**src/rtl/vga_timing_pkg.sv**
```systemverilog
// Shared 640x480@60 timing constants and colour constants for the VGA path.
// Also used by the pixel generators so their coordinate ranges agree with the controller.
package vga_timing_pkg;

    localparam logic [9:0] H_SYNC   = 10'd96;
    localparam logic [9:0] H_BACK   = 10'd40;
    localparam logic [9:0] H_LEFT   = 10'd8;
    localparam logic [9:0] H_VALID  = 10'd640;
    localparam logic [9:0] H_RIGHT  = 10'd8;
    localparam logic [9:0] H_FRONT  = 10'd8;

    localparam logic [9:0] V_SYNC   = 10'd2;
    localparam logic [9:0] V_BACK   = 10'd25;
    localparam logic [9:0] V_TOP    = 10'd8;
    localparam logic [9:0] V_VALID  = 10'd480;
    localparam logic [9:0] V_BOTTOM = 10'd8;
    localparam logic [9:0] V_FRONT  = 10'd2;

    localparam logic [9:0] H_TOTAL  = H_SYNC + H_BACK + H_LEFT + H_VALID + H_RIGHT + H_FRONT;
    localparam logic [9:0] V_TOTAL  = V_SYNC + V_BACK + V_TOP + V_VALID + V_BOTTOM + V_FRONT;
    localparam logic [9:0] HS       = H_SYNC + H_BACK + H_LEFT;
    localparam logic [9:0] HE       = HS + H_VALID;
    localparam logic [9:0] VS       = V_SYNC + V_BACK + V_TOP;
    localparam logic [9:0] VE       = VS + V_VALID;

    localparam logic [15:0] C_BLACK = 16'h0000;
    localparam logic [15:0] C_WHITE = 16'hFFFF;
    localparam logic [9:0]  COORD_NONE = 10'h3FF;

    function automatic logic in_range(input logic [9:0] val, input logic [9:0] lo,
                                      input logic [9:0] hi);
        return (val >= lo) && (val < hi);
    endfunction

endpackage

```
**src/rtl/vga_sync_cnt.sv**
```systemverilog
// Cascaded horizontal/vertical wrap counters with line-end and frame-end strobes.
module vga_sync_cnt
    import vga_timing_pkg::*;
#(
    parameter logic [9:0] P_H_TOTAL = H_TOTAL,
    parameter logic [9:0] P_V_TOTAL = V_TOTAL
) (
    input  logic       clk_i,
    input  logic       rst_i,
    output logic [9:0] cnt_h_o,
    output logic [9:0] cnt_v_o,
    output logic       line_end_o,
    output logic       frame_end_o
);

    logic [9:0] cnt_h_q, cnt_h_d;
    logic [9:0] cnt_v_q, cnt_v_d;
    logic       line_end_s;
    logic       last_line_s;

    always_comb begin
        line_end_s  = (cnt_h_q == (P_H_TOTAL - 10'd1));
        last_line_s = (cnt_v_q == (P_V_TOTAL - 10'd1));
        cnt_h_d     = cnt_h_q;
        cnt_v_d     = cnt_v_q;
        if (line_end_s) begin
            cnt_h_d = 10'd0;
            if (last_line_s) begin
                cnt_v_d = 10'd0;
            end else begin
                cnt_v_d = cnt_v_q + 10'd1;
            end
        end else begin
            cnt_h_d = cnt_h_q + 10'd1;
        end
    end

    always_ff @(posedge clk_i) begin
        if (rst_i) begin
            cnt_h_q <= 10'd0;
            cnt_v_q <= 10'd0;
        end else begin
            cnt_h_q <= cnt_h_d;
            cnt_v_q <= cnt_v_d;
        end
    end

    assign cnt_h_o     = cnt_h_q;
    assign cnt_v_o     = cnt_v_q;
    assign line_end_o  = line_end_s;
    assign frame_end_o = line_end_s & last_line_s;

endmodule

```
**src/rtl/vga_ctrl.sv**
```systemverilog
// VGA timing generator and pixel sink: issues pixel requests one cycle ahead of
// display, gates returned pixels onto rgb, and keeps frame bookkeeping.
module vga_ctrl
    import vga_timing_pkg::*;
#(
    parameter logic [9:0] P_H_SYNC   = H_SYNC,
    parameter logic [9:0] P_H_BACK   = H_BACK,
    parameter logic [9:0] P_H_LEFT   = H_LEFT,
    parameter logic [9:0] P_H_VALID  = H_VALID,
    parameter logic [9:0] P_H_RIGHT  = H_RIGHT,
    parameter logic [9:0] P_H_FRONT  = H_FRONT,
    parameter logic [9:0] P_V_SYNC   = V_SYNC,
    parameter logic [9:0] P_V_BACK   = V_BACK,
    parameter logic [9:0] P_V_TOP    = V_TOP,
    parameter logic [9:0] P_V_VALID  = V_VALID,
    parameter logic [9:0] P_V_BOTTOM = V_BOTTOM,
    parameter logic [9:0] P_V_FRONT  = V_FRONT
) (
    input  logic        vga_clk,
    input  logic        sys_rst,
    input  logic [15:0] pix_data,
    output logic [9:0]  pix_x,
    output logic [9:0]  pix_y,
    output logic        pix_data_req,
    output logic        hsync,
    output logic        vsync,
    output logic        rgb_valid,
    output logic [15:0] rgb,
    output logic        frame_start,
    output logic [7:0]  frame_cnt
);

    localparam logic [9:0] L_H_TOTAL = P_H_SYNC + P_H_BACK + P_H_LEFT + P_H_VALID
                                     + P_H_RIGHT + P_H_FRONT;
    localparam logic [9:0] L_V_TOTAL = P_V_SYNC + P_V_BACK + P_V_TOP + P_V_VALID
                                     + P_V_BOTTOM + P_V_FRONT;
    localparam logic [9:0] L_HS      = P_H_SYNC + P_H_BACK + P_H_LEFT;
    localparam logic [9:0] L_HE      = L_HS + P_H_VALID;
    localparam logic [9:0] L_VS      = P_V_SYNC + P_V_BACK + P_V_TOP;
    localparam logic [9:0] L_VE      = L_VS + P_V_VALID;
    // Requests run one column ahead so a registered source lines up with rgb_valid.
    localparam logic [9:0] L_REQ_HS  = L_HS - 10'd1;
    localparam logic [9:0] L_REQ_HE  = L_HE - 10'd1;

    logic [9:0] cnt_h_s;
    logic [9:0] cnt_v_s;
    logic       line_end_s;
    logic       frame_end_s;
    logic       v_act_s;
    logic       h_act_s;
    logic       h_req_s;
    logic       req_s;
    logic       frame_start_q, frame_start_d;
    logic [7:0] frame_cnt_q, frame_cnt_d;

    vga_sync_cnt #(
        .P_H_TOTAL (L_H_TOTAL),
        .P_V_TOTAL (L_V_TOTAL)
    ) u_sync_cnt (
        .clk_i       (vga_clk),
        .rst_i       (sys_rst),
        .cnt_h_o     (cnt_h_s),
        .cnt_v_o     (cnt_v_s),
        .line_end_o  (line_end_s),
        .frame_end_o (frame_end_s)
    );

    always_comb begin
        v_act_s = in_range(cnt_v_s, L_VS, L_VE);
        h_act_s = in_range(cnt_h_s, L_HS, L_HE);
        h_req_s = in_range(cnt_h_s, L_REQ_HS, L_REQ_HE);
        req_s   = h_req_s & v_act_s;
        if (req_s) begin
            pix_x = cnt_h_s - L_REQ_HS;
            pix_y = cnt_v_s - L_VS;
        end else begin
            pix_x = COORD_NONE;
            pix_y = COORD_NONE;
        end
    end

    always_comb begin
        frame_start_d = frame_end_s;
        if (frame_end_s) begin
            frame_cnt_d = frame_cnt_q + 8'd1;
        end else begin
            frame_cnt_d = frame_cnt_q;
        end
    end

    always_ff @(posedge vga_clk) begin
        if (sys_rst) begin
            frame_start_q <= 1'b0;
            frame_cnt_q   <= 8'd0;
        end else begin
            frame_start_q <= frame_start_d;
            frame_cnt_q   <= frame_cnt_d;
        end
    end

    assign hsync        = (cnt_h_s < P_H_SYNC);
    assign vsync        = (cnt_v_s < P_V_SYNC);
    assign pix_data_req = req_s;
    assign rgb_valid    = h_act_s & v_act_s;
    assign rgb          = (h_act_s & v_act_s) ? pix_data : C_BLACK;
    assign frame_start  = frame_start_q;
    assign frame_cnt    = frame_cnt_q;

endmodule

```
**config.mk**
```make
export PLATFORM = asap7
export DESIGN_NAME = vga_ctrl
export DESIGN_NICKNAME = d
export VERILOG_FILES = /design/src/rtl/vga_timing_pkg.sv /design/src/rtl/vga_sync_cnt.sv /design/src/rtl/vga_ctrl.sv
export SDC_FILE = /design/constraint.sdc
export NUM_CORES = 1
export LEC_CHECK = 0
export ABC_AREA = 1
export BUFFER_PORTS_ARGS = -buffer_cell BUFx2_ASAP7_75t_R
export CAP_MARGIN = 40
export CORE_ASPECT_RATIO = 1.25
export CORE_MARGIN = 1.2
export CORE_UTILIZATION = 35
export CORNER = WC
export DETAILED_ROUTE_END_ITERATION = 6
export PLACE_DENSITY = 0.62
export SETUP_SLACK_MARGIN = 40.0
export SLEW_MARGIN = 40
export SYNTH_ARGS = -nofsm -noshare
export SYNTH_HDL_FRONTEND = slang
export SYNTH_SLANG_ARGS = --single-unit
```
**constraint.sdc**
```tcl
# times in ps, capacitances in fF
create_clock -name vga_clk -period 640 [get_ports vga_clk]
set_clock_uncertainty 10 [all_clocks]
set_input_delay 160 -clock vga_clk [delete_from_list [all_inputs] [get_ports vga_clk]]
set_output_delay 160 -clock vga_clk [all_outputs]
set_load 5 [all_outputs]
```
# ---- Word-level counts from Yosys, hierarchy flattened
# Index checks and enable logic that the tools add are counted.
dict set report op_classes {
  order_cmp 8
  bitwise_logic 3
  n_addsub 5
  muxes 4
  reduce_logical 4
  eq_ne 2
}
# op count
set ops {}
lappend ops {{10-bit < comparator, second input constant} 3}
lappend ops {{10-bit 2-to-1 mux} 3}
lappend ops {{10-bit by 1-bit adder with 10-bit output, second input constant} 2}
lappend ops {{10-bit equality test, second input constant} 2}
lappend ops {{10-bit by 8-bit >= comparator with 1-bit output, second input constant} 2}
lappend ops {{16-bit 2-to-1 mux} 1}
lappend ops {{10-bit by 6-bit >= comparator with 1-bit output, second input constant} 1}
lappend ops {{10-bit by 2-bit < comparator with 1-bit output, second input constant} 1}
lappend ops {{10-bit by 7-bit < comparator with 1-bit output, second input constant} 1}
lappend ops {{10-bit by 6-bit subtractor with 10-bit output, second input constant} 1}
lappend ops {{10-bit by 8-bit subtractor with 10-bit output, second input constant} 1}
lappend ops {{8-bit by 1-bit adder with 8-bit output, second input constant} 1}
lappend ops {{1-bit AND} 3}
lappend ops {{1-bit logical AND} 3}
lappend ops {{2-bit OR reduction} 1}
dict set report word_totals {
  in_bits 18
  register_bits 29
  word_cells 30
  output_inout_bits 49
}

# ---- Longest topological paths before layout
# Gate-level depths: netlist (run 1).
dict set report logic_depth {
  word_depth 4
  mapped_depth 8
  mapped_depth_nobuf 8
}

# ---- Cells and area by module
# Synthesis (run 1) repeated with hierarchy kept, for this count alone.
dict set report hier_totals {
  hier_cells 292
  hier_area_um2 35.298
}
# module cells_per_inst seq_area_each_um2 area_per_inst_um2 n_inst
set by_module_without_submodules {}
lappend by_module_without_submodules {vga_ctrl 153 2.624 18.108 1}
lappend by_module_without_submodules {vga_sync_cnt 139 5.832 17.190 1}

# ---- Worst setup path before layout (run 1)
# OpenSTA, ideal clock, no wires.
dict set report synth_timing {
  path_kind {reg2out}
  from {reg u_sync_cnt.cnt_v_q[1], in the netlist u_sync_cnt.cnt_v_o[1]}
  to {out pix_x[1]}
  slack_ps 65.7
  path_stages_with_launch 9
  t_required_ps 470.0
  arrival_time_ps 404.3
  path_buffers 1
  cell_sequence {DFFHQNx1 NOR2x2 NOR2x2 AND3x1 OAI21x1 OAI21x1 NOR2x2 BUFx12f NAND2x1}
}
dict set report synth_between {
  elab_chain_len 4
  word_cells_on_any_way 5
  classes_between {order compare: 2; mux: 1; bitwise: 1; reduce/logical: 1}
}
# item line_no
set synth_lines {}
lappend synth_lines {{from (decl)} vga_sync_cnt.sv:17} ;# logic [9:0] cnt_v_q, cnt_v_d;
lappend synth_lines {{from (signal assigned)} vga_sync_cnt.sv:44} ;# cnt_v_q <= cnt_v_d;
lappend synth_lines {{10-bit by 6-bit >= comparator with 1-bit output / 10-bit < comparator (equally long branches)} vga_timing_pkg.sv:32} ;# return (val >= lo) && (val < hi);
lappend synth_lines {{1-bit logical AND (*)} vga_timing_pkg.sv:32}
lappend synth_lines {{1-bit AND (*)} vga_ctrl.sv:72} ;# req_s = h_req_s & v_act_s;
lappend synth_lines {{net pix_data_req} vga_ctrl.sv:24} ;# output logic pix_data_req,
lappend synth_lines {{10-bit 2-to-1 mux (*)} vga_ctrl.sv:73} ;# if (req_s) begin
lappend synth_lines {{to (decl)} vga_ctrl.sv:22} ;# output logic [9:0] pix_x,
# The timed path passes the listed nets; every way through them passes the cells marked *.

# ---- Worst setup path in the final report (run 1)
dict set report layout_timing {
  from {reg u_sync_cnt.cnt_v_q[0], in the netlist u_sync_cnt.cnt_v_o[0]}
  to {out pix_x[0]}
}
dict set report layout_between {
  elab_chain_len 4
  word_cells_on_any_way 5
  classes_between {order compare: 2; mux: 1; bitwise: 1; reduce/logical: 1}
}
# item line_no
set layout_lines {}
lappend layout_lines {{10-bit by 6-bit >= comparator with 1-bit output / 10-bit < comparator (equally long branches)} vga_timing_pkg.sv:32}
lappend layout_lines {{1-bit logical AND (*)} vga_timing_pkg.sv:32}
lappend layout_lines {{1-bit AND (*)} vga_ctrl.sv:72}
lappend layout_lines {{10-bit 2-to-1 mux (*)} vga_ctrl.sv:73}
# Every way passes the cells marked *; elsewhere a longest branch is shown, timed or not.

==> results of run 1 <==
## per-layer routing
| metal | vias to the layer above | share of wire | global-route usage | wire length (um) |
|---|---|---|---|---|
| M7 | - | 0 | 0 | 0 |
| M6 | 0 | 0 | 0 | 0 |
| M5 | 0 | 0.034 | 0.0194 | 24 |
| M4 | 34 | 0.090 | 0.0221 | 63 |
| M3 | 134 | 0.48 | 0.118 | 333 |
| M2 | 1296 | 0.40 | 0.128 | 279 |
| M1 | 1098 | - | - | - |
## per-stage QoR
| step | setup slack [ps] | std cells | util | setup TNS, ps |
|---|---|---|---|---|
| floorplan | 65.7 | 282 | - | 0 |
| global placement | 42.3 | 426 | 0.437 | 0 |
| detailed placement | 34.2 | 426 | 0.437 | 0 |
| CTS | 9.48 | 453 | 0.478 | 0 |
| global route | -13.9 | 454 | 0.482 | -194 |
| finish | 7.85 | 454 | 0.482 | 0 |
## layout make-up
cell class,instances,area share
Timing Repair Buffer,94,0.185
Clock buffer,7,0.0127
Inverter,41,0.0439
Sequential cell,29,0.194
Multi-Input combinational cell,205,0.512
Tap cell,78,0.0522
## cells by family (layout without fill, tap and decap cells)
group,count (synthesis),in the layout,synth area share
AO/OA/AOI/OAI,50,50,0.161
AND/OR/NAND/NOR,137,139,0.411
flip-flops,29,29,0.257
XOR/XNOR,16,16,0.0779
buffers and inverters,50,142,0.0934
## registers in the layout, summed over array words and instances (netlist names)
signal              cells
frame_start             1
u_sync_cnt.cnt_v_o     10
frame_cnt               8
u_sync_cnt.cnt_h_o     10
## cell usage in the layout, fill, tap and decap left out
master and instances:
BUFx2 73, INVx1 37, NAND2x1 37, DFFHQNx1 29
NOR2x1 18, AND3x1 17, AND2x2 17, AO21x1 17
AND4x1 17, AOI21x1 15, XOR2x2 15, BUFx6f 14
NAND2x2 13, BUFx3 13, OAI21x1 12, NOR2x2 9
NAND3x1 4, OA21x2 3, NOR3x1 3, INVx2 2
AO21x2 2, INVx4 2, AND3x4 1, XNOR2x2 1
AND5x1 1, AOI211x1 1, AND2x4 1, OR3x1 1
BUFx4f 1
## repair_timing
action / in CTS / in global routing
endpoints found under the hold margin: 0 / 0
resized for setup: 52 / 7
setup endpoints to repair: 38 / 38
gates cloned: 2 / 0
pin swaps: 18 / 10
setup buffers: 18 / 1
## worst register-to-register path: stages, from the launching register on
cell and delay, ps:
DFFHQNx1 109, BUFx2 56, NOR2x1 31, AND2x2 36, NAND3x1 61, INVx1 74
AO21x1 53, AOI21x1 19
## worst paths after layout
| path | startpoint | slack (ps) | depth (start not counted) | endpoint |
|---|---|---|---|---|
| hold / removal | frame_cnt[2] | 89 | 2 | frame_cnt[2] |
| hold reg to reg | frame_cnt[2] | 89 | 2 | frame_cnt[2] |
| setup / recovery | u_sync_cnt.cnt_v_o[0] | 8 | 10 | pix_x[0] |
| setup reg to reg | u_sync_cnt.cnt_v_o[3] | 168 | 7 | frame_cnt[1] |
## synthesized netlist by cell type (5+ instances only)
| library cell | count |
|---|---|
| AND2x2 | 17 |
| AO21x1 | 18 |
| NOR2x1 | 18 |
| AND3x1 | 18 |
| INVx1 | 39 |
| NOR2x2 | 7 |
| AND4x1 | 17 |
| DFFHQNx1 | 29 |
| NAND2x1 | 45 |
| XOR2x2 | 15 |
| AOI21x1 | 15 |
| NAND2x2 | 5 |
| OAI21x1 | 12 |
## power groups by stage
stage,logic [mW],registers [mW],clock network (mW)
final,0.00540,0.0428,0.0243
after floorplan,0.00304,0.0447,0
after global routing,0.00565,0.0428,0.0259
after global placement,0.00474,0.0448,0
after CTS,0.00544,0.0428,0.0245
after detailed placement,0.00474,0.0448,0
==> reports/qor.yml, run 1 <==
status: "completed"
cts_hold_buffers: 0
grt_pass1_wl_um: 1140
start_util: 0.364
power_mw: 0.0725
clockRootBuffer: "BUFx2"
cp_top_family: "simple AND/OR/NAND/NOR gates"
fin_crit_ps: 632
seq_area_frac_synth: 0.257
finalHoldViolCount: 0
rsz0062_at_grt: "true"
ys_top_cells_by_area: "DFFHQNx1 26%, NAND2x1 12%, XOR2x2 7.3%"
p_clk_frac: 0.335
critical_path.slowest_cell: "DFFHQNx1"
clk_latency_ps: 75
hpwl_um: 528
numCtsBuffers: 5
path_clk_slew_ps: 45
powerDensity_nw_per_um2: 1670
comb_power_share: 0.074
stdcell_area_um2: 43.6
synth_cell_type_count: 27
drive_above_1_share: 0.444
power_frac_seq: 0.590
synth_fp_nets: 300
vias: 2562
coreArea_um2: 90.4
arrival_ps: 462
yosysTopAreaCell: "DFFHQNx1"
wl_um: 700
syn_area_um2: 32.9
design.die.area_um2: 147
required_ps: 470
p_sw_frac: 0.240
fin_crit_sh: 0.988
synth_seq_cells: 29
fillers: 510
crit_path_start_kind: "flip-flop"
grt_max_degree: 18
finalSetupViolations: 0
grt-ovfl-total: 0
path_cells: "NOR2x2, NOR2x2, AND3x4, OAI21x1, OAI21x1, BUFx3, NOR2x2, BUFx6f, NAND2x2, BUFx6f"
routabilityCongestion: 0.516
crit_fanout: 5
fp.dieH_um: 13.2
wl_per_cell_um: 1.54
max_stage_delay_ps: 101
area_growth_pct: 32.2
synthCells: 282
cts_tree: "done"
seqCellArea_um2: 8.46
drtAntennaViolNets: 0
vias_per_cell: 5.64
grt_pass1_vias: 2477
ctsHtreeMaxLevel: 2
synth_top_cell_area_share: 0.257
antenna_cells: 0
finalNetCount: 394
syn_avg_cell_area_um2: 0.117
slew_headroom: 0.591
p_switching_mw: 0.0174
critPathMostFrequentCell: "NOR2x2"
rows: 39
vdd_drop_max_uv: 627
grt_usage: 0.0592
clock-sinks: 29
hp-class: "reg2reg"
cp_num_buf_inv: 3
yosys_most_used_dff: "DFFHQNx1"
placed_cell_area_um2: 39.5
fmax_mhz: 1580
io_pins: 67
p_leak_nw: 656
worstMarginPinSlew_ps: 131
critPathCaptureType: "primary output"
slew_viol_final: 0
p_int_mw: 0.0545
async_flop_share: 0
timing.hold.ws_ps: 88.9
drv_cap: 0
drt_iter0_drc: 54
numPortBuffers: 66
path_class: "reg2out"
die_x_um: 11.1
ys_warn_count: 1
multiInputGateArea_um2: 22.3
dr.pass1.iters: 4
drcViolationCount: 0
clockBufferDepth: 2
(Power assumes the default switching activity.)
==> run 2, diff against run 1 <==
--- a/config.mk
+++ b/config.mk
@@ -13,7 +13,7 @@
 export CORE_UTILIZATION = 35
 export CORNER = WC
 export DETAILED_ROUTE_END_ITERATION = 6
-export PLACE_DENSITY = 0.62
+export PLACE_DENSITY = 0.58
 export SETUP_SLACK_MARGIN = 40.0
 export SLEW_MARGIN = 40
 export SYNTH_ARGS = -nofsm -noshare
==> run 2 against run 1 <==
Net effect:
- sequential share of layout area shrank 0.15 points
- highest routed layer unchanged
- maximum frequency decreased by 1.2%
- core utilization rose by 0.39 points
- global-route usage up 0.17 points
- setup slack worse by 7.9 ps
- via count is 1.4% higher
- hold slack got worse by 2.2 ps
- clock power up 54%
- the flow now finishes with violations (setup timing)
- final cell count up 1.3%
- critical endpoint is now pix_x[6]
- critical path type unchanged
- sequential cell count did not move
==> reports/qor.yml, run 2 (synthesized netlist as in run 1, its figures left out) <==
rows: 39
worstMarginPinSlew_ps: 131
crit_start: "u_sync_cnt.cnt_v_o[0]"
fp.dieH_um: 13.2
vias: 2597
reg2reg_depth: 7
clockRootBuffer: "BUFx2"
start_util: 0.364
critPathMostFrequentCell: "NOR2x2"
violations: "setup timing"
drt_iter0_drc: 51
reg2reg_from: "u_sync_cnt.cnt_v_o[3]"
fin_crit_ps: 640
path_cells: "NOR2x2, NOR2x2, AND3x1, AND2x2, OAI21x1, BUFx3, NOR2x2, BUFx6f, NAND2x1, BUFx3"
numPortBuffers: 66
timing.hold.ws_ps: 86.7
max_stage_delay_ps: 101
grt_pass1_wl_um: 1180
wl_per_cell_um: 1.57
required_ps: 470
finalHoldViolCount: 0
drcViolationCount: 0
clock-sinks: 29
clockBufferDepth: 2
path_clk_slew_ps: 50
rsz0062_at_grt: "true"
numCtsBuffers: 5
wl_um: 723
path_class: "reg2out"
ctsHtreeMaxLevel: 2
grt_usage: 0.0609
vdd_drop_max_uv: 881
crit_path_start_kind: "flip-flop"
arrival_ps: 470
fin_crit_sh: 1.00
grt_max_degree: 18
slew_headroom: 0.591
endpoint: "pix_x[6]"
drive_above_1_share: 0.442
p_leak_nw: 669
critical_path.slowest_cell: "DFFHQNx1"
status: "finished with violations"
die_x_um: 11.1
vias_per_cell: 5.65
r2r_end: "frame_cnt[1]"
area_growth_pct: 33.3
finalNetCount: 399
hpwl_um: 532
routabilityCongestion: 0.520
design.die.area_um2: 147
mostFrequentLayoutCells: "69 x BUFx2, 42 x NAND2x1, 36 x INVx1, 29 x DFFHQNx1, 27 x BUFx3"
setup_slack_ps: -0.00189
cts_tree: "done"
coreArea_um2: 90.4
final_common_cell: "BUFx2"
clk_latency_ps: 78
fmax_mhz: 1560
dr.pass1.iters: 2
hp-class: "reg2reg"
antenna_cells: 0
stdcell_area_um2: 43.9
crit_fanout: 6
drv_cap: 0
drtAntennaViolNets: 0
critPathCaptureType: "primary output"
io_pins: 67
fillers: 478
slew_viol_final: 0
placed_cell_area_um2: 39.5
grt-ovfl-total: 0
powerDensity_nw_per_um2: 1950
grt_pass1_vias: 2541
finalSetupViolations: 1
r2r_setup_slack_ps: 172
run 2: changes by cell type in the layout (fill, tap and decap cells not counted), sizes merged:
cell / change
INV: +1
BUF: +5
run 2: worst min path at each step:
stage                    to  slack (ps)          from  depth (start not counted)
5_1_grt        frame_cnt[5]          90  frame_cnt[5]                          2
3_5_place_dp   frame_cnt[3]          88  frame_cnt[3]                          2
2_1_floorplan  frame_cnt[2]          84  frame_cnt[2]                          2
3_3_place_gp   frame_cnt[5]          86  frame_cnt[5]                          2
6_report       frame_cnt[3]          87  frame_cnt[3]                          2
4_1_cts        frame_cnt[3]          88  frame_cnt[3]                          2
run 2: repair_timing:
action,4_1_cts,5_1_grt
setup buffers,23,1
resized for setup,36,19
setup endpoints to repair,38,38
hold buffers,0,0
gates cloned,2,0
pin swaps,17,9
run 2: stage by stage:
stage	TNS [ps]	power (mW)	cells	worst slack [ps]	utilization
floorplan	0	0.0478	282	65.7	-
global placement	0	0.0495	426	41.3	0.437
detailed placement	0	0.0495	426	35.2	0.437
CTS	-16.1	0.0863	459	-3.92	0.479
global route	-344	0.0880	460	-24.9	0.486
finish	-0.00189	0.0856	460	-0.00189	0.486
run 2: area by class of cell:
class,instances,area (um2),share of cell area
sequential,29,8.46,0.193
tap,78,2.27,0.0518
clock inverter,1,0.0729,0.00166
clock buffer,7,0.919,0.0209
multi-input combinational,205,22.1,0.502
inverter,41,1.92,0.0438
timing repair buffer,99,8.19,0.187
run 2: routing by layer:
| layer | global-route usage | routed length [um] | share of wire |
|---|---|---|---|
| M2 | 0.122 | 274 | 0.38 |
| M3 | 0.128 | 357 | 0.49 |
| M4 | 0.0205 | 55 | 0.076 |
| M5 | 0.0252 | 35 | 0.048 |
| M6 | 0 | 0 | 0 |
| M7 | 0 | 0 | 0 |
run 2: where the power goes:
part / total [mW] / switching (mW) / internal, mW / leakage [nW]
clock: 0.0374 / 0.0162 / 0.0212 / 17.6
combinational: 0.00537 / 0.00233 / 0.00246 / 578
sequential: 0.0428 / 0.000342 / 0.0424 / 73.4
total: 0.0856 / 0.0189 / 0.0660 / 669
run 2: critical path: cells and delay by family (launching register included):
kind | cells | cell delay (ps)
and+or+nand+nor | 6 | 161
AOI/OAI and AO/OA | 1 | 17
DFF | 1 | 101
buffers and inverters | 3 | 111
